--- src/rtl/aibcr3aux_calctl_pkg.sv ---
// Shared state encoding, default parameters and sizing helper for the aux
// strobe-clock delay calibration sequencer.
package aibcr3aux_calctl_pkg;

    localparam int SETTLE_CYC_DEF = 16;
    localparam int NSAMP_DEF      = 8;
    localparam int CODE_W_DEF     = 4;

    typedef enum logic [2:0] {
        IDLE   = 3'd0,
        SETTLE = 3'd1,
        SAMPLE = 3'd2,
        EVAL   = 3'd3,
        LOCKED = 3'd4,
        FAIL   = 3'd5
    } cal_state_e;

    // Width able to hold a tally of 0..nsamp early samples.
    function automatic int ones_cnt_w(input int nsamp);
        return (nsamp < 1) ? 1 : $clog2(nsamp + 1);
    endfunction

endpackage

--- src/rtl/aibcr3aux_calctl_sync2.sv ---
// Two-flop synchronizer bringing the asynchronous phase-detector flag into
// the aux oscillator clock domain.
module aibcr3aux_calctl_sync2 (
    input  logic clk,
    input  logic rst,
    input  logic d,
    output logic q
);

    logic meta_r;
    logic sync_r;

    // Metastability filter: first flop may go metastable, second resolves it.
    always_ff @(posedge clk or posedge rst) begin
        if (rst) begin
            meta_r <= 1'b0;
            sync_r <= 1'b0;
        end else begin
            meta_r <= d;
            sync_r <= meta_r;
        end
    end

    assign q = sync_r;

endmodule

--- src/rtl/aibcr3aux_clkdly_calctl.sv ---
// Calibration sequencer for the aux strobe-clock input delay line: sweeps the
// delay code, majority-votes the phase detector and locks on the first
// early-to-late transition. Define AIBCR3AUX_CALCTL_TRACK_EN to keep tracking
// the lock code while LOCKED.
module aibcr3aux_clkdly_calctl
    import aibcr3aux_calctl_pkg::*;
#(
    parameter int SETTLE_CYC = SETTLE_CYC_DEF,
    parameter int NSAMP      = NSAMP_DEF,
    parameter int CODE_W     = CODE_W_DEF
) (
    input  logic              clk,
    input  logic              rst,
    input  logic              cal_start,
    input  logic              pd_early,
    input  logic              csr_dly_ovrden,
    input  logic [CODE_W-1:0] csr_dly_ovrd,
    output logic              dly_ovrden,
    output logic [CODE_W-1:0] dly_ovrd,
    output logic              cal_busy,
    output logic              cal_done,
    output logic              cal_fail,
    output logic [CODE_W-1:0] lock_code
);

    localparam int OW  = ones_cnt_w(NSAMP);
    localparam int SCW = $clog2(SETTLE_CYC + 1);

    localparam logic [SCW-1:0]    SETTLE_LAST = SCW'(SETTLE_CYC - 1);
    localparam logic [OW-1:0]     SAMP_LAST   = OW'(NSAMP - 1);
    localparam logic [OW:0]       NSAMP_V     = (OW + 1)'(NSAMP);
    localparam logic [CODE_W-1:0] CODE_MAX    = {CODE_W{1'b1}};
    localparam logic [CODE_W-1:0] CODE_ZERO   = {CODE_W{1'b0}};

    cal_state_e        state_r;
    logic [CODE_W-1:0] code_r;
    logic [CODE_W-1:0] lock_code_r;
    logic [SCW-1:0]    settle_cnt_r;
    logic [OW-1:0]     samp_cnt_r;
    logic [OW-1:0]     ones_cnt_r;
    logic              prev_early_r;
    logic              busy_r;
    logic              done_r;
    logic              fail_r;
    logic              en_r;

    logic              pd_sync_s;
    logic [OW-1:0]     ones_next_s;
    logic              early_s;

`ifdef AIBCR3AUX_CALCTL_TRACK_EN
    logic              trk_wait_r;
    logic              trk_early_r;
    logic              trk_late_r;
    logic              unan_early_s;
    logic              unan_late_s;
`endif

    aibcr3aux_calctl_sync2 u_pd_sync (
        .clk (clk),
        .rst (rst),
        .d   (pd_early),
        .q   (pd_sync_s)
    );

    // Running tally including this cycle's sample; strict majority, tie = late.
    always_comb begin
        ones_next_s = ones_cnt_r + OW'(pd_sync_s);
        early_s     = ({ones_cnt_r, 1'b0} > NSAMP_V);
    end

`ifdef AIBCR3AUX_CALCTL_TRACK_EN
    assign unan_early_s = (ones_next_s == OW'(NSAMP));
    assign unan_late_s  = (ones_next_s == {OW{1'b0}});
`endif

    // Calibration FSM and all registered outputs.
    always_ff @(posedge clk or posedge rst) begin
        if (rst) begin
            state_r      <= IDLE;
            code_r       <= CODE_ZERO;
            lock_code_r  <= CODE_ZERO;
            settle_cnt_r <= {SCW{1'b0}};
            samp_cnt_r   <= {OW{1'b0}};
            ones_cnt_r   <= {OW{1'b0}};
            prev_early_r <= 1'b0;
            busy_r       <= 1'b0;
            done_r       <= 1'b0;
            fail_r       <= 1'b0;
            en_r         <= 1'b0;
`ifdef AIBCR3AUX_CALCTL_TRACK_EN
            trk_wait_r   <= 1'b0;
            trk_early_r  <= 1'b0;
            trk_late_r   <= 1'b0;
`endif
        end else if (csr_dly_ovrden) begin
            // CSR owns the delay cell; drop whatever calibration was doing.
            state_r      <= IDLE;
            code_r       <= CODE_ZERO;
            lock_code_r  <= CODE_ZERO;
            settle_cnt_r <= {SCW{1'b0}};
            samp_cnt_r   <= {OW{1'b0}};
            ones_cnt_r   <= {OW{1'b0}};
            prev_early_r <= 1'b0;
            busy_r       <= 1'b0;
            done_r       <= 1'b0;
            fail_r       <= 1'b0;
            en_r         <= 1'b0;
`ifdef AIBCR3AUX_CALCTL_TRACK_EN
            trk_wait_r   <= 1'b0;
            trk_early_r  <= 1'b0;
            trk_late_r   <= 1'b0;
`endif
        end else begin
            case (state_r)
                IDLE, LOCKED, FAIL: begin
                    if (cal_start) begin
                        state_r      <= SETTLE;
                        code_r       <= CODE_ZERO;
                        lock_code_r  <= CODE_ZERO;
                        settle_cnt_r <= {SCW{1'b0}};
                        prev_early_r <= 1'b0;
                        busy_r       <= 1'b1;
                        done_r       <= 1'b0;
                        fail_r       <= 1'b0;
                        en_r         <= 1'b1;
                    end else if (state_r == LOCKED) begin
`ifdef AIBCR3AUX_CALCTL_TRACK_EN
                        if (trk_wait_r) begin
                            if (settle_cnt_r == SETTLE_LAST) begin
                                trk_wait_r   <= 1'b0;
                                settle_cnt_r <= {SCW{1'b0}};
                                samp_cnt_r   <= {OW{1'b0}};
                                ones_cnt_r   <= {OW{1'b0}};
                            end else begin
                                settle_cnt_r <= settle_cnt_r + SCW'(1'b1);
                            end
                        end else if (samp_cnt_r == SAMP_LAST) begin
                            samp_cnt_r <= {OW{1'b0}};
                            ones_cnt_r <= {OW{1'b0}};
                            if (unan_early_s) begin
                                trk_late_r <= 1'b0;
                                if (trk_early_r) begin
                                    trk_early_r <= 1'b0;
                                    if (lock_code_r != CODE_MAX) begin
                                        lock_code_r  <= lock_code_r + CODE_W'(1'b1);
                                        code_r       <= code_r + CODE_W'(1'b1);
                                        trk_wait_r   <= 1'b1;
                                        settle_cnt_r <= {SCW{1'b0}};
                                    end else begin
                                        trk_wait_r   <= 1'b0;
                                    end
                                end else begin
                                    trk_early_r <= 1'b1;
                                end
                            end else if (unan_late_s) begin
                                trk_early_r <= 1'b0;
                                if (trk_late_r) begin
                                    trk_late_r <= 1'b0;
                                    if (lock_code_r != CODE_ZERO) begin
                                        lock_code_r  <= lock_code_r - CODE_W'(1'b1);
                                        code_r       <= code_r - CODE_W'(1'b1);
                                        trk_wait_r   <= 1'b1;
                                        settle_cnt_r <= {SCW{1'b0}};
                                    end else begin
                                        trk_wait_r   <= 1'b0;
                                    end
                                end else begin
                                    trk_late_r <= 1'b1;
                                end
                            end else begin
                                trk_early_r <= 1'b0;
                                trk_late_r  <= 1'b0;
                            end
                        end else begin
                            samp_cnt_r <= samp_cnt_r + OW'(1'b1);
                            ones_cnt_r <= ones_next_s;
                        end
`else
                        state_r <= LOCKED;
`endif
                    end else begin
                        state_r <= state_r;
                    end
                end
                SETTLE: begin
                    if (settle_cnt_r == SETTLE_LAST) begin
                        state_r      <= SAMPLE;
                        settle_cnt_r <= {SCW{1'b0}};
                        samp_cnt_r   <= {OW{1'b0}};
                        ones_cnt_r   <= {OW{1'b0}};
                    end else begin
                        settle_cnt_r <= settle_cnt_r + SCW'(1'b1);
                    end
                end
                SAMPLE: begin
                    ones_cnt_r <= ones_next_s;
                    if (samp_cnt_r == SAMP_LAST) begin
                        state_r <= EVAL;
                    end else begin
                        samp_cnt_r <= samp_cnt_r + OW'(1'b1);
                    end
                end
                EVAL: begin
                    // Code 0 has no predecessor, so it can never be the lock point.
                    if ((code_r != CODE_ZERO) && prev_early_r && !early_s) begin
                        state_r     <= LOCKED;
                        lock_code_r <= code_r;
                        busy_r      <= 1'b0;
                        done_r      <= 1'b1;
                        samp_cnt_r  <= {OW{1'b0}};
                        ones_cnt_r  <= {OW{1'b0}};
`ifdef AIBCR3AUX_CALCTL_TRACK_EN
                        trk_wait_r  <= 1'b0;
                        trk_early_r <= 1'b0;
                        trk_late_r  <= 1'b0;
`endif
                    end else if (code_r == CODE_MAX) begin
                        state_r     <= FAIL;
                        lock_code_r <= CODE_ZERO;
                        busy_r      <= 1'b0;
                        fail_r      <= 1'b1;
                    end else begin
                        state_r      <= SETTLE;
                        code_r       <= code_r + CODE_W'(1'b1);
                        prev_early_r <= early_s;
                        settle_cnt_r <= {SCW{1'b0}};
                    end
                end
                default: begin
                    state_r <= IDLE;
                    busy_r  <= 1'b0;
                    en_r    <= 1'b0;
                end
            endcase
        end
    end

    assign dly_ovrden = csr_dly_ovrden | en_r;
    assign dly_ovrd   = csr_dly_ovrden ? csr_dly_ovrd : code_r;
    assign cal_busy   = busy_r;
    assign cal_done   = done_r;
    assign cal_fail   = fail_r;
    assign lock_code  = lock_code_r;

endmodule

--- config.mk ---
export PLATFORM = ihp-sg13g2
export DESIGN_NAME = aibcr3aux_clkdly_calctl
export DESIGN_NICKNAME = d
export VERILOG_FILES = /design/src/rtl/aibcr3aux_calctl_pkg.sv /design/src/rtl/aibcr3aux_calctl_sync2.sv /design/src/rtl/aibcr3aux_clkdly_calctl.sv
export SDC_FILE = /design/constraint.sdc
export NUM_CORES = 1
export LEC_CHECK = 0
export ABC_AREA = 0
export ABC_CLOCK_PERIOD_IN_PS = 1000
export BUFFER_PORTS_ARGS = -buffer_cell sg13g2_buf_4
export CORE_ASPECT_RATIO = 1.1
export CORE_MARGIN = 24
export CORE_UTILIZATION = 45
export CTS_CLUSTER_DIAMETER = 30
export DETAILED_ROUTE_END_ITERATION = 12
export PLACE_DENSITY = 0.68
export SETUP_SLACK_MARGIN = 0.02
export SYNTH_ARGS = -nofsm -noshare
export SYNTH_HDL_FRONTEND = slang
export SYNTH_SLANG_ARGS = --single-unit
--- constraint.sdc ---
create_clock -name clk -period 1 [get_ports clk]
set_input_delay 0.05 -clock clk [delete_from_list [all_inputs] [get_ports clk]]
set_output_delay 0.05 -clock clk [all_outputs]
set_load 0.02 [all_outputs]
--- ihp-sg13g2_excerpts/config.mk ---
# Some lines of ihp-sg13g2/config.mk
# A value set with ?= is a default, which the design's own settings replace.
export DONT_USE_CELLS += \
sg13g2_lgcp_1 \
sg13g2_sighold \
sg13g2_slgcp_1 \
sg13g2_dfrbp_2
export MIN_ROUTING_LAYER    ?= Metal2
export MAX_ROUTING_LAYER    ?= Metal5
--- ihp-sg13g2_excerpts/tech.lef ---
# Some lines of ihp-sg13g2/lef/sg13g2_tech.lef
LAYER Metal2
  TYPE ROUTING ;
  DIRECTION VERTICAL ;
  PITCH 0.48 ;
  WIDTH 0.20 ;
END Metal2
LAYER Metal3
  TYPE ROUTING ;
  DIRECTION HORIZONTAL ;
  PITCH 0.42 ;
  WIDTH 0.20 ;
END Metal3
LAYER Metal4
  TYPE ROUTING ;
  DIRECTION VERTICAL ;
  PITCH 0.48 ;
  WIDTH 0.20 ;
END Metal4
LAYER Metal5
  TYPE ROUTING ;
  DIRECTION HORIZONTAL ;
  PITCH 0.42 ;
  WIDTH 0.20 ;
END Metal5
# Some lines of ihp-sg13g2/lef/sg13g2_stdcell.lef
SITE CoreSite
  CLASS CORE ;
  SIZE 0.48 BY 3.78 ;
END CoreSite
--- ihp-sg13g2_excerpts/setRC.tcl ---
# Some lines of ihp-sg13g2/setRC.tcl
# Resistance in kohm and capacitance in pF, per um of wire. Final timing uses extracted values instead.
set_layer_rc -layer Metal2 -resistance 2.53519E-03 -capacitance 1.69121E-04
set_layer_rc -layer Metal3 -resistance 1.54329E-03 -capacitance 1.82832E-04
set_layer_rc -layer Metal4 -resistance 6.31424E-04 -capacitance 1.66454E-04
set_layer_rc -layer Metal5 -resistance 6.84051E-04 -capacitance 8.57431E-05
set_wire_rc -signal -resistance 2.07259E-03 -capacitance 1.73072E-04
set_wire_rc -clock -resistance 2.48603E-03 -capacitance 1.44812E-04
--- ihp-sg13g2_excerpts/cells.lib ---
/* Parts of the Liberty data used for synthesis and timing (excerpt, values as in the source).
   Cells: for some kinds of gate, the type with the most instances after synthesis of the first run.
   Some cells of the worst setup path after layout of the first run are included. Delay tables are
   given for some arcs of that path, cut to the rows and columns near its slews and loads. Of an
   arc's conditions, only those that set its delay on the path are kept. Other cells, attributes and
   tables are omitted. */
/* ihp-sg13g2/lib/sg13g2_stdcell_typ_1p20V_25C.lib */
library (sg13g2_stdcell_typ_1p20V_25C) {
  delay_model : table_lookup;
  capacitive_load_unit (1,pf);
  leakage_power_unit : "1pW";
  time_unit : "1ns";
  voltage_unit : "1V";
  nom_temperature : 25;
  nom_voltage : 1.2;
  operating_conditions (sg13g2_stdcell_typ_1p20V_25C) {
    process : 1;
    temperature : 25;
    voltage : 1.2;
  }
  lu_table_template (TIMING_DELAY_7x7ds1) {
    variable_1 : input_net_transition;
    variable_2 : total_output_net_capacitance;
  }
  cell (sg13g2_a21oi_1) {
    area : 9.072;
    cell_leakage_power : 114.477;
    pin (Y) {
      direction : "output";
      function : "!((A1*A2)+B1)";
      max_capacitance : 0.3;
    }
    pin (A1) {
      direction : "input";
      capacitance : 0.00301392;
      rise_capacitance : 0.00298592;
      fall_capacitance : 0.00304192;
    }
    pin (A2) {
      direction : "input";
      capacitance : 0.00304949;
      rise_capacitance : 0.00309582;
      fall_capacitance : 0.00300316;
    }
    pin (B1) {
      direction : "input";
      capacitance : 0.00287829;
      rise_capacitance : 0.0029488;
      fall_capacitance : 0.00280779;
    }
  }
  cell (sg13g2_a22oi_1) {
    area : 10.8486;
    pin (Y) {
      direction : "output";
      function : "!((A1*A2)+(B1*B2))";
      max_capacitance : 0.3;
      timing () {
        related_pin : "A1";
        timing_sense : negative_unate;
        timing_type : combinational;
        when : "(A2 * B1)";
        cell_rise (TIMING_DELAY_7x7ds1) {
          index_1 ("0.0186, 0.0966");
          index_2 ("0.001, 0.0234, 0.039");
          values ( \
            "0.0540753, 0.18555, 0.275741", \
            "0.082028, 0.218856, 0.30942" \
          );
        }
      }
    }
    pin (A1) {
      direction : "input";
      capacitance : 0.00310361;
      rise_capacitance : 0.00308057;
      fall_capacitance : 0.00312665;
    }
    pin (A2) {
      direction : "input";
      capacitance : 0.00309569;
      rise_capacitance : 0.00314706;
      fall_capacitance : 0.00304433;
    }
    pin (B1) {
      direction : "input";
      capacitance : 0.00303787;
      rise_capacitance : 0.00317505;
      fall_capacitance : 0.0029007;
    }
    pin (B2) {
      direction : "input";
      capacitance : 0.00301539;
      rise_capacitance : 0.00307879;
      fall_capacitance : 0.002952;
    }
  }
  cell (sg13g2_and2_2) {
    area : 10.8864;
    pin (X) {
      direction : "output";
      function : "(A*B)";
      max_capacitance : 0.6;
      timing () {
        related_pin : "A";
        timing_sense : positive_unate;
        timing_type : combinational;
        cell_rise (TIMING_DELAY_7x7ds1) {
          index_1 ("0.0186, 0.0966");
          index_2 ("0.001, 0.0468");
          values ( \
            "0.0820807, 0.159907", \
            "0.118442, 0.19711" \
          );
        }
      }
    }
    pin (A) {
      direction : "input";
      capacitance : 0.00253864;
      rise_capacitance : 0.00254264;
      fall_capacitance : 0.00253463;
    }
    pin (B) {
      direction : "input";
      capacitance : 0.00255322;
      rise_capacitance : 0.00261141;
      fall_capacitance : 0.00249503;
    }
  }
  cell (sg13g2_buf_1) {
    area : 7.2576;
    pin (X) {
      direction : "output";
      function : "A";
      max_capacitance : 0.3;
      timing () {
        related_pin : "A";
        timing_sense : positive_unate;
        timing_type : combinational;
        cell_rise (TIMING_DELAY_7x7ds1) {
          index_1 ("0.0186, 0.0966");
          index_2 ("0.001, 0.0234");
          values ( \
            "0.0497009, 0.115315", \
            "0.0829743, 0.149228" \
          );
        }
      }
    }
    pin (A) {
      direction : "input";
      capacitance : 0.00226339;
      rise_capacitance : 0.00229273;
      fall_capacitance : 0.00223405;
    }
  }
  cell (sg13g2_dfrbpq_1) {
    area : 48.9888;
    cell_leakage_power : 510.516;
    pin (Q) {
      direction : "output";
      function : "IQ";
      max_capacitance : 0.3;
    }
    pin (CLK) {
      direction : "input";
      capacitance : 0.00276968;
      rise_capacitance : 0.00296935;
      fall_capacitance : 0.00253673;
    }
    pin (D) {
      direction : "input";
      capacitance : 0.00141962;
      rise_capacitance : 0.00140953;
      fall_capacitance : 0.00142972;
    }
    pin (RESET_B) {
      direction : "input";
      capacitance : 0.00508666;
      rise_capacitance : 0.00509659;
      fall_capacitance : 0.00507838;
    }
    ff (IQ,IQN) {
      clear : "RESET_B'";
      clocked_on : "CLK";
      next_state : "D";
    }
  }
  cell (sg13g2_inv_1) {
    area : 5.4432;
    cell_leakage_power : 63.0032;
    pin (Y) {
      direction : "output";
      function : "!(A)";
      max_capacitance : 0.3;
    }
    pin (A) {
      direction : "input";
      capacitance : 0.00286745;
      rise_capacitance : 0.0029192;
      fall_capacitance : 0.00281571;
    }
  }
  cell (sg13g2_nand2_1) {
    area : 7.2576;
    cell_leakage_power : 81.2456;
    pin (Y) {
      direction : "output";
      function : "!(A*B)";
      max_capacitance : 0.3;
    }
    pin (A) {
      direction : "input";
      capacitance : 0.00288593;
      rise_capacitance : 0.00292764;
      fall_capacitance : 0.00284422;
    }
    pin (B) {
      direction : "input";
      capacitance : 0.00297812;
      rise_capacitance : 0.00309603;
      fall_capacitance : 0.0028602;
    }
  }
  cell (sg13g2_nand4_1) {
    area : 10.8864;
    pin (Y) {
      direction : "output";
      function : "!(A*B*C*D)";
      max_capacitance : 0.3;
      timing () {
        related_pin : "D";
        timing_sense : negative_unate;
        timing_type : combinational;
        cell_rise (TIMING_DELAY_7x7ds1) {
          index_1 ("0.0186, 0.0966, 0.174");
          index_2 ("0.001, 0.0234");
          values ( \
            "0.0341768, 0.100116", \
            "0.0675785, 0.143957", \
            "0.0875561, 0.180406" \
          );
        }
      }
    }
    pin (A) {
      direction : "input";
      capacitance : 0.00287103;
      rise_capacitance : 0.00290247;
      fall_capacitance : 0.00283958;
    }
    pin (B) {
      direction : "input";
      capacitance : 0.00301034;
      rise_capacitance : 0.00310698;
      fall_capacitance : 0.00291369;
    }
    pin (C) {
      direction : "input";
      capacitance : 0.00302907;
      rise_capacitance : 0.00313842;
      fall_capacitance : 0.00291972;
    }
    pin (D) {
      direction : "input";
      capacitance : 0.00299934;
      rise_capacitance : 0.00312127;
      fall_capacitance : 0.00287742;
    }
  }
  cell (sg13g2_o21ai_1) {
    area : 9.072;
    cell_leakage_power : 126.64;
    pin (Y) {
      direction : "output";
      function : "!((A1+A2)*B1)";
      max_capacitance : 0.3;
    }
    pin (A1) {
      direction : "input";
      capacitance : 0.00337155;
      rise_capacitance : 0.00346418;
      fall_capacitance : 0.00327892;
    }
    pin (A2) {
      direction : "input";
      capacitance : 0.0033406;
      rise_capacitance : 0.00352754;
      fall_capacitance : 0.00315366;
    }
    pin (B1) {
      direction : "input";
      capacitance : 0.00320963;
      rise_capacitance : 0.00329962;
      fall_capacitance : 0.00311964;
    }
  }
}
======== Cells and area after synthesis of the first run, for the excerpt's cell types ========
instances and area
  cell              number  total area (µm²)
  dfrbpq_1          31      1518.7
  o21ai_1           26      235.9
  nand2_1           23      166.9
  inv_1             23      125.2
  a21oi_1           21      190.5
  a22oi_1           8       86.8
  nand4_1           4       43.5
  buf_1             2       14.5
  other types (24)  66      700.4
  all cells         204     3082.4

======== Worst setup path after layout of the first run, arc by arc ========
Loads are pin plus wire capacitance. Wire resistance can move a delay away from a plain table lookup.
launch
  kind .................................... reg2reg
  clock arrival at the launching flip-flop .. 0.2251 ns
arc by arc
  cell      timing arc  edges         wire delay to the input (ns)  slew at the input (ns)  load (pF)  arc delay (ns)
  dfrbpq_2  CLK to Q    rise to fall  0.0000                        0.0385                  0.0082     0.1861
  or4_1     A to X      fall to fall  0.0001                        0.0267                  0.0086     0.2186
  nand4_1   D to Y      fall to rise  0.0001                        0.0580                  0.0075     0.0717
  buf_2     A to X      rise to rise  0.0001                        0.0599                  0.0245     0.1120
  and2_2    A to X      rise to rise  0.0002                        0.0603                  0.0287     0.1486
  buf_1     A to X      rise to rise  0.0004                        0.0752                  0.0069     0.0913
  nand2_2   B to Y      rise to fall  0.0001                        0.0387                  0.0050     0.0486
  a22oi_1   A1 to Y     fall to rise  0.0000                        0.0388                  0.0038     0.0777
at the end point
  arrival time ............................ 1.1805 ns
  data required time ...................... 1.0979 ns
  path slack .............................. -0.0826 ns

==> results of run 1 <==
[power groups by stage]
stage | Combinational [W] | Sequential [W] | Clock (W)
floorplan | 0.000124 | 0.00175 | 0
global placement | 0.000235 | 0.00174 | 0
detailed placement | 0.000240 | 0.00174 | 0
CTS | 0.000282 | 0.00172 | 0.000714
global route | 0.000323 | 0.00173 | 0.000772
finish | 0.000297 | 0.00173 | 0.000687
[Yosys cell counts]
library cell	instances	area share, %
dfrbpq_1	31	49
o21ai_1	26	7.7
inv_1	23	4.1
nand2_1	23	5.4
a21oi_1	21	6.2
nor2_1	13	3.1
a22oi_1	8	2.8
nand3_1	8	2.4
nand2b_1	6	1.8
a21o_1	4	1.6
and2_1	4	1.2
nand4_1	4	1.4
nor2b_1	4	1.2
nor3_1	4	1.2
buf_4	3	1.4
a221oi_1	2	0.94
buf_1	2	0.47
buf_2	2	0.59
nor3_2	2	1.1
or2_1	2	0.59
a21oi_2	1	0.47
and3_1	1	0.41
and4_1	1	0.47
buf_8	1	0.77
mux2_1	1	0.59
nand2b_2	1	0.47
nand3b_1	1	0.41
nor2b_2	1	0.41
nor4_1	1	0.35
or3_2	1	0.47
or4_1	1	0.47
xor2_1	1	0.47
[logic make-up (layout without fill, tap and decap cells)]
family,Yosys count,in the layout
flip-flops,31,31
AND/OR/NAND/NOR,78,78
buffers and inverters,31,115
multiplexers,1,1
XOR/XNOR,1,1
AO/OA/AOI/OAI,62,62
[registers in the layout (all words and copies together), names as in the netlist]
| name | flops |
|---|---|
| cal_busy | 1 |
| cal_done | 1 |
| cal_fail | 1 |
| code_r | 4 |
| en_r | 1 |
| lock_code | 4 |
| ones_cnt_r | 4 |
| prev_early_r | 1 |
| samp_cnt_r | 4 |
| settle_cnt_r | 5 |
| state_r | 3 |
| u_pd_sync.meta_r | 1 |
| u_pd_sync.q | 1 |
[worst register-to-register path, delay by kind of cell (launching register included)]
family                 cells  stage delay [ns]
DFF                        1             0.19
and+or+nand+nor            4             0.49
buffers and inverters      2             0.20
AOI/OAI and AO/OA          1             0.08
[what timing repair did]
item	CTS	global route
hold endpoints to repair	1	0
gates resized for setup	19	19
endpoints found under the setup margin	26	28
cloned	0	0
setup buffers	5	3
hold buffers	1	0
pin swaps	13	12
[layer usage]
metal,share of wire (%),vias up,GRT usage (%)
Metal1,-,891,-
Metal2,56,695,13.3
Metal3,43,18,7.56
Metal4,1.1,0,0
Metal5,0,-,0
[through the flow]
stage	total power, W	hold slack (ns)	setup WS [ns]	cells
6_report	0.00271	0.0880	-0.0826	288
3_5_place_dp	0.00198	0.143	-0.0579	265
3_3_place_gp	0.00198	0.142	-0.0394	265
5_1_grt	0.00282	0.0849	-0.192	288
4_1_cts	0.00272	0.0680	-0.0502	285
2_1_floorplan	0.00187	0.0822	-0.0223	204
[worst paths after layout]
| kind | from | endpoint | slack [ns] |
|---|---|---|---|
| setup / recovery | code_r[0] | cal_busy | -0.08 |
| hold / removal | csr_dly_ovrden | prev_early_r | 0.09 |
| setup reg to reg | code_r[0] | cal_busy | -0.08 |
| hold reg to reg | u_pd_sync.meta_r | u_pd_sync.q | 0.20 |
| max in group asynchronous | rst | code_r[1] | 0.56 |
| min in group asynchronous | rst | ones_cnt_r[0] | 0.16 |
[area by class of cell]
class                   count  area (µm²)
fillers                   358        2430
inverters                  23         125
multi-input cells         142        1430
clock inverters             1        5.44
clock buffers              13         160
repair buffers             78         867
flip-flops and latches     31        1530
==> run_results.csv, run 1 <==
group,metric,value,unit
route,wl_metal3,2.52,mm
route,dr.pass1.iters,4,
floorplan,fp-row-count,22,
clocking,insertion_delay,0.23,ns
worst_setup_path,r2r_cells,7,
clocking,cts_tree,"done",
final_layout,design_area,4120,µm²
global_route,antenna_found_initial,0,
worst_setup_path,crit_cells,7,
power_and_ir_drop,powerDensity,659,nW/µm²
route,wl_metal4,65,µm
global_route,grt_max_degree,9,
clocking,cts_sinks,31,
logic_synthesis,syn_nets,213,
final_layout,layout_common_cells,"buf_1 (39), buf_4 (30), o21ai_1 (26), dfrbpq_1 (26), inv_1 (24)",
route,vias,1604,
route,routed_wl,5.91,mm
power_and_ir_drop,switchingPower,0.000473,W
placed_design,gp_congestion,0.477,
logic_synthesis,syn_avg_cell_area,15.1,µm²
power_and_ir_drop,pwr-share-seq,63.7,%
sta,maxSlewViolCount,0,
logic_synthesis,yosysSeqAreaShare,49.3,%
sta,tightest_slew,0.217,ns
sta,final_hold_viol_count,0,
outcome,outcome,"finished, violations left",
logic_synthesis,yosysWarningCount,1,
floorplan,die_width,127,µm
power_and_ir_drop,ir_drop,0.0101,V
floorplan,coreArea,6550,µm²
clocking,path_clk_slew,0.04,ns
clocking,root_buffer,"buf_4",
final_layout,layout_commonest_cell,"buf_1",
sta,setup_violations,25,
worst_setup_path,slowest_delay,0.22,ns
final_layout,n_antenna_cell,0,
sta,worst_slack,-0.0826,ns
worst_setup_path,critPathKind,"flop to flop",
worst_setup_path,critPathMaxFanout,6,
sta,final.period_utilization,108,%
global_route,grt_pass1_wl,9.40,mm
placed_design,dpl.hpwl,4.44,mm
final_layout,drive_above_1_share,28.1,%
logic_synthesis,ys_ff_latch,31,
logic_synthesis,synth_area,3080,µm²
worst_setup_path,cp_slowest_cell,"or4_1",
placed_design,placedInstanceArea,3670,µm²
logic_synthesis,synth.distinct_cells,32,
final_layout,fin_nets,294,
floorplan,start_util,47.1,%
route,wl_per_cell,20.5,µm
floorplan,die_h,135,µm
clocking,htreeDepth,3,
floorplan,dieArea,17100,µm²
sta,drv_fanout,0,
worst_setup_path,path_delay_family,"simple AND/OR/NAND/NOR gates",
worst_setup_path,startpoint_type,"flop",
outcome,failed_checks,"setup timing",
floorplan,boundaryPins,21,
route,remaining_drc_errors,0,
sta,period_minus_slack,1.08,ns
sta,fmax,0.924,GHz
power_and_ir_drop,pwr-share-clk,25.4,%
clocking,cts_made_buffers,9,
power_and_ir_drop,p_int,0.00224,W
logic_synthesis,syn_inst,204,
worst_setup_path,crit_chain,"or4_1 -> nand4_1 -> buf_2 -> and2_2 -> buf_1 -> nand2_2 -> a22oi_1",
sta,finClkSkew,0.00476,ns
worst_setup_path,worstPathRequired,1.10,ns
sta,rsz0062_at_grt,"yes",
power_and_ir_drop,p_leak,176,nW
worst_setup_path,crit_buf_inv,2,
final_layout,utilization,62.9,%
worst_hold_path,worstHoldPathCells,4,
final_layout,area_delta_synth_final,33.5,%
route,ant_nets,0,
power_and_ir_drop,p_sw_share,17.4,%
sta,fin_setup_tns,-0.896,ns
power_and_ir_drop,p_comb_share,10.9,%
logic_synthesis,synthMuxAreaShare,0.589,%
logic_synthesis,synth_comb_area_leader,"simple AND/OR/NAND/NOR gates",
job,cap_violations,0,
route,wl_metal2,3.32,mm
logic_synthesis,synth_compound_area_share,19.7,%
global_route,grt_use_total,5.05,%
global_route,grt_pass1_vias,1629,
sta,slew_headroom,91.3,%
route,viasPerCell,5.57,
placed_design,io_buffers,20,
floorplan,taps,0,
logic_synthesis,synth_xor_area_share,0.471,%
worst_setup_path,worstPathArrival,1.18,ns
worst_hold_path,hold_path.class,"input pin to flop",
global_route,grt-ovfl-total,0,
logic_synthesis,yosys.area_share.simple,22.7,%
worst_setup_path,cp-end-kind,"flop",
clocking,clk_path_buf_depth,2,
route,drt-initial-drc-count,83,
Power figures use the tool's default switching activity.
==> inputs of run 2 (changes only) <==
- ABC_AREA: 0 -> 1
==> run 2 against run 1 <==
Effect of this change: the run still ends with setup timing unresolved; non-clock buffer count rose by 4; critical path depth rose by 2; sequential power rose by 9%; core utilization fell by 0.51 points.
==> run_results.csv, run 2 <==
group,metric,value,unit
sta,slew_headroom,91.0,%
sta,drv_fanout,0,
logic_synthesis,syn_nets,226,
clocking,cts_sinks,31,
sta,fin_setup_tns,-0.336,ns
route,dr.pass1.iters,4,
floorplan,die_h,134,µm
logic_synthesis,syn_inst,217,
clocking,cts_made_buffers,9,
worst_setup_path,rr_startpoint,"state_r[0]",
floorplan,taps,0,
route,remaining_drc_errors,0,
global_route,grt_pass1_vias,1628,
worst_hold_path,worstHoldPathCells,3,
global_route,grt_use_total,4.99,%
worst_setup_path,r2r-end,"lock_code[0]",
placed_design,gp_congestion,0.519,
sta,finClkSkew,0.00334,ns
logic_synthesis,synthTopCellsByCount,"nand2_1 (76), dfrbpq_1 (31), inv_1 (21), o21ai_1 (21), nor2_1 (15)",
sta,final_hold_viol_count,0,
logic_synthesis,yosysSeqAreaShare,49.9,%
clocking,clk_path_buf_depth,2,
worst_setup_path,critPathKind,"flop to flop",
logic_synthesis,synth_area,3040,µm²
clocking,htreeDepth,3,
route,wl_per_cell,19.7,µm
power_and_ir_drop,p_leak,172,nW
worst_setup_path,critPathCapture,"lock_code[0]",
sta,fmax,0.962,GHz
sta,tightest_slew,0.225,ns
route,viasPerCell,5.39,
logic_synthesis,syn_avg_cell_area,14.0,µm²
final_layout,largest_reg_flops,5,
final_layout,n_antenna_cell,0,
floorplan,die_width,126,µm
final_layout,fill_cells,371,
power_and_ir_drop,ir_drop,0.00926,V
floorplan,fp-row-count,22,
worst_setup_path,cp-end-kind,"flop",
final_layout,fin_nets,316,
job,cap_violations,0,
logic_synthesis,synth.area.top_cells,"dfrbpq_1 (50%), nand2_1 (18%), o21ai_1 (6.3%)",
power_and_ir_drop,powerDensity,848,nW/µm²
global_route,antenna_found_initial,0,
worst_setup_path,r2r_cells,9,
worst_setup_path,crit_path_start,"state_r[0]",
logic_synthesis,synth.distinct_cells,23,
route,vias,1650,
route,drt-initial-drc-count,91,
power_and_ir_drop,total_power,0.00344,W
worst_setup_path,critPathMaxFanout,4,
placed_design,io_buffers,20,
worst_setup_path,startpoint_type,"flop",
worst_hold_path,hold_path.class,"input pin to flop",
logic_synthesis,netlist.area_leader.share,49.9,%
clocking,root_buffer,"buf_4",
final_layout,drive_above_1_share,27.8,%
worst_setup_path,r2r_slack,-0.04,ns
route,ant_nets,0,
placed_design,dpl.hpwl,4.40,mm
global_route,grt_pass1_wl,9.30,mm
global_route,grt-ovfl-total,0,
route,routed_wl,6.02,mm
clocking,cts_tree,"done",
logic_synthesis,yosysWarningCount,1,
sta,worst_slack,-0.0391,ns
floorplan,dieArea,17000,µm²
logic_synthesis,ys.flop_type,"dfrbpq_1",
sta,setup_violations,19,
floorplan,coreArea,6510,µm²
sta,period_minus_slack,1.04,ns
logic_synthesis,ys_ff_latch,31,
final_layout,area_delta_synth_final,33.3,%
final_layout,layout_common_cells,"nand2_1 (57), buf_1 (54), buf_4 (30)",
logic_synthesis,yosysTopAreaCell,"dfrbpq_1",
sta,maxSlewViolCount,0,
clocking,path_clk_slew,0.04,ns
final_layout,fin_cells,306,
outcome,outcome,"finished, violations left",
global_route,grt_max_degree,9,
clocking,insertion_delay,0.22,ns
final_layout,largest_register,"settle_cnt_r",
floorplan,boundaryPins,21,
final_layout,layout_commonest_cell,"nand2_1",
sta,rsz0062_at_grt,"yes",
floorplan,start_util,46.8,%
logic_synthesis,post-synth-top-count-cell,"nand2_1",
worst_setup_path,worstPathRequired,1.09,ns
worst_setup_path,worstPathArrival,1.13,ns
outcome,failed_checks,"setup timing",
sta,final.period_utilization,104,%
placed_design,dp_cells,279,
run 2: kinds of logic after synthesis:
| family | synth area share [%] |
|---|---|
| xor gates and xnor gates | 2.86 |
| DFF | 49.9 |
| AOI/OAI and AO/OA | 8.53 |
| and+or+nand+nor | 33.0 |
| buffers and inverters | 5.66 |
run 2: layer usage:
| layer | wire length [µm] | global-route usage, % | vias to the layer above |
|---|---|---|---|
| Metal1 | - | - | 889 |
| Metal2 | 3200 | 12.3 | 722 |
| Metal3 | 2640 | 8.16 | 37 |
| Metal4 | 178 | 0 | 2 |
| Metal5 | 8 | 0 | - |
run 2: cell type report:
type                            count  area (µm²)  area share (%)
Sequential cell                    31        1520            37.6
Multi-Input combinational cell    159        1470            36.3
Timing Repair Buffer               82         782            19.3
Inverter                           24         142            3.49
Clock buffer                        9         131            3.22
Clock inverter                      1        5.44           0.134
run 2: what timing repair did:
action                                  in CTS  in global routing
setup buffers                                6                 10
hold buffers                                 1                  0
endpoints found under the hold margin        1                  0
pin swaps                                    7                 12
endpoints found under the setup margin      27                 29
resized for setup                           20                 20
run 2: critical path, cell delays in order (launching register included):
cell and delay [ns]:
dfrbpq_2 0.20, buf_1 0.08, nand2_2 0.09, nand2_1 0.07
nand3_1 0.11, buf_1 0.10, nand2_2 0.05, nand2b_2 0.11
nand2_1 0.06, o21ai_1 0.04
run 2: power by group:
group,internal (W),switching [W]
registers,0.00184,0.0000591
logic,0.000391,0.000532
clock network,0.000331,0.000291
total,0.00256,0.000882
run 2: how the worst min path moves through the flow:
stage	startpoint	endpoint
global route	cal_start	en_r
floorplan	pd_early	u_pd_sync.meta_r
detailed placement	pd_early	u_pd_sync.meta_r
global placement	pd_early	u_pd_sync.meta_r
CTS	cal_start	en_r
finish	cal_start	en_r
run 2: stage by stage:
step / utilization, % / instance area (µm²) / hold WS (ns) / setup slack (ns)
after global placement: 55.9 / 3640 / 0.144 / -0.0695
final: 62.4 / 4060 / 0.0574 / -0.0391
after floorplan: - / 3040 / 0.0822 / 0.0607
after detailed placement: 55.9 / 3640 / 0.143 / -0.0592
after CTS: 60.0 / 3910 / 0.0319 / 0.00290
after global routing: 62.4 / 4060 / 0.0445 / -0.117
==> inputs of run 3 (changes only) <==
- CELL_PAD_IN_SITES_DETAIL_PLACEMENT: unset -> 0
- CELL_PAD_IN_SITES_GLOBAL_PLACEMENT: unset -> 1
- CORE_MARGIN: 24 -> 18
- CORE_UTILIZATION: 45 -> 40
- PLACE_DENSITY: 0.68 -> unset
- PLACE_DENSITY_LB_ADDON: unset -> 0.1
==> run 3 against run 2 <==
Effect of this change: the run still ends with setup timing unresolved; die area down 10%; design area up 1.6%; register-to-register slack about the same; wire length down 3.4%; power down 2.8%; sequential power about the same; hold slack about the same; combinational power down 11%; sequential share of layout area down 0.49 points; largest power group unchanged.
==> run_results.csv, run 3 (synthesis results as in run 2) <==
group,metric,value,unit
worst_setup_path,critPathCapture,"settle_cnt_r[0]",
final_layout,drive_above_1_share,30.5,%
final_layout,layout_commonest_cell,"nand2_1",
sta,final.period_utilization,103,%
global_route,grt_pass1_wl,9.36,mm
sta,tightest_slew,0.216,ns
worst_setup_path,worstPathArrival,1.14,ns
job,cap_violations,0,
final_layout,fin_nets,315,
power_and_ir_drop,powerDensity,812,nW/µm²
floorplan,fp-row-count,23,
placed_design,place_ws,-0.0941,ns
clocking,clk_path_buf_depth,2,
final_layout,fill_cells,416,
placed_design,dpl.hpwl,4.44,mm
global_route,antenna_found_initial,0,
power_and_ir_drop,ir_drop,0.00965,V
power_and_ir_drop,p_leak,212,nW
worst_hold_path,hold_path.class,"input pin to flop",
worst_setup_path,rr_startpoint,"state_r[0]",
final_layout,largest_register,"settle_cnt_r",
route,ant_nets,0,
global_route,grt_pass1_vias,1646,
worst_setup_path,cp-end-kind,"flop",
worst_setup_path,crit_path_start,"state_r[0]",
floorplan,coreArea,7180,µm²
floorplan,die_h,127,µm
placed_design,gp_congestion,0.452,
route,drt-initial-drc-count,55,
final_layout,largest_reg_flops,5,
sta,finClkSkew,0.00334,ns
worst_setup_path,critPathMaxFanout,5,
placed_design,io_buffers,20,
final_layout,fin_cells,305,
floorplan,die_width,119,µm
worst_setup_path,r2r_slack,-0.03,ns
clocking,root_buffer,"buf_4",
global_route,grt_max_degree,9,
worst_setup_path,startpoint_type,"flop",
sta,fmax,0.969,GHz
clocking,htreeDepth,3,
floorplan,dieArea,15200,µm²
worst_setup_path,r2r-end,"settle_cnt_r[0]",
sta,worst_slack,-0.0321,ns
final_layout,layout_common_cells,"nand2_1 (58), buf_1 (48), buf_4 (31)",
clocking,insertion_delay,0.23,ns
clocking,cts_made_buffers,9,
sta,slew_headroom,91.4,%
route,viasPerCell,5.22,
outcome,outcome,"finished, violations left",
floorplan,taps,0,
global_route,grt_use_total,5.67,%
route,routed_wl,5.82,mm
global_route,grt-ovfl-total,0,
sta,period_minus_slack,1.03,ns
route,vias,1593,
clocking,cts_tree,"done",
sta,setup_violations,12,
sta,final_hold_viol_count,0,
sta,fin_setup_tns,-0.117,ns
worst_setup_path,worstPathRequired,1.11,ns
final_layout,utilization,57.4,%
sta,rsz0062_at_grt,"yes",
sta,maxSlewViolCount,0,
clocking,cts_sinks,31,
sta,drv_fanout,0,
route,dr.pass1.iters,4,
clocking,path_clk_slew,0.04,ns
floorplan,boundaryPins,21,
final_layout,area_delta_synth_final,35.4,%
final_layout,n_antenna_cell,0,
placed_design,dp_cells,282,
worst_setup_path,r2r_cells,10,
route,wl_per_cell,19.1,µm
floorplan,start_util,42.4,%
route,remaining_drc_errors,0,
outcome,failed_checks,"setup timing",
worst_setup_path,critPathKind,"flop to flop",
==> run 3: cell count changes in the layout (fill, tap and decap cells not counted), moves of 2 or more <==
cell | previous run | this run
nor3_1 | 3 | 1
dfrbpq_1 | 28 | 26
nor3_2 | 3 | 5
buf_1 | 54 | 48
dfrbpq_2 | 3 | 5
buf_8 | 1 | 4
==> run 3: worst min path at each step <==
stage	from	to	depth (start not counted)
6_report	cal_start	cal_busy	3
5_1_grt	cal_start	cal_busy	3
4_1_cts	cal_start	cal_busy	3
3_5_place_dp	pd_early	u_pd_sync.meta_r	1
3_3_place_gp	pd_early	u_pd_sync.meta_r	1
2_1_floorplan	pd_early	u_pd_sync.meta_r	0
==> run 3: final cells by class <==
type	count	area [µm²]	area share, %
Clock buffer	9	131	3.17
Clock inverter	1	5.44	0.132
Inverter	24	143	3.48
Multi-Input combinational cell	159	1480	35.9
Sequential cell	31	1530	37.1
Timing Repair Buffer	81	833	20.2
==> run 3: report_power, final <==
| group | internal (W) | total (W) | switching [W] |
|---|---|---|---|
| sequential | 0.00184 | 0.00189 | 0.0000538 |
| clock | 0.000331 | 0.000628 | 0.000297 |
| combinational | 0.000350 | 0.000826 | 0.000476 |
| total | 0.00252 | 0.00335 | 0.000827 |
==> run 3: per-layer routing <==
layer / up-vias / global-route usage, % / routed length [µm]
Metal4: 0 / 0 / 89
Metal5: - / 0 / 0
Metal3: 23 / 8.16 / 2310
Metal2: 682 / 15.5 / 3420
Metal1: 888 / - / -
==> run 3: metrics by stage <==
stage | hold WS, ns | total power (W) | cell area [µm²]
after global placement | 0.142 | 0.00259 | 3700
after detailed placement | 0.142 | 0.00261 | 3700
after floorplan | 0.0822 | 0.00232 | 3040
after global routing | 0.0427 | 0.00353 | 4120
final | 0.0572 | 0.00335 | 4120
after CTS | 0.0508 | 0.00330 | 3960
==> run 3: critical path: stages, from the launching register on <==
cell,delay (ns)
dfrbpq_2,0.20
buf_2,0.08
nand2_2,0.08
nand2_1,0.06
nor2_2,0.08
inv_2,0.05
nand2_2,0.06
nor2_2,0.07
nand2_2,0.12
nand2_1,0.06
nand2_1,0.06
==> run 3: what timing repair did <==
item | in CTS | in global routing
hold endpoints to repair | 1 | 0
gates resized for setup | 19 | 26
setup buffers | 6 | 6
hold buffers | 1 | 0
pin swaps | 8 | 12
setup endpoints to repair | 27 | 29
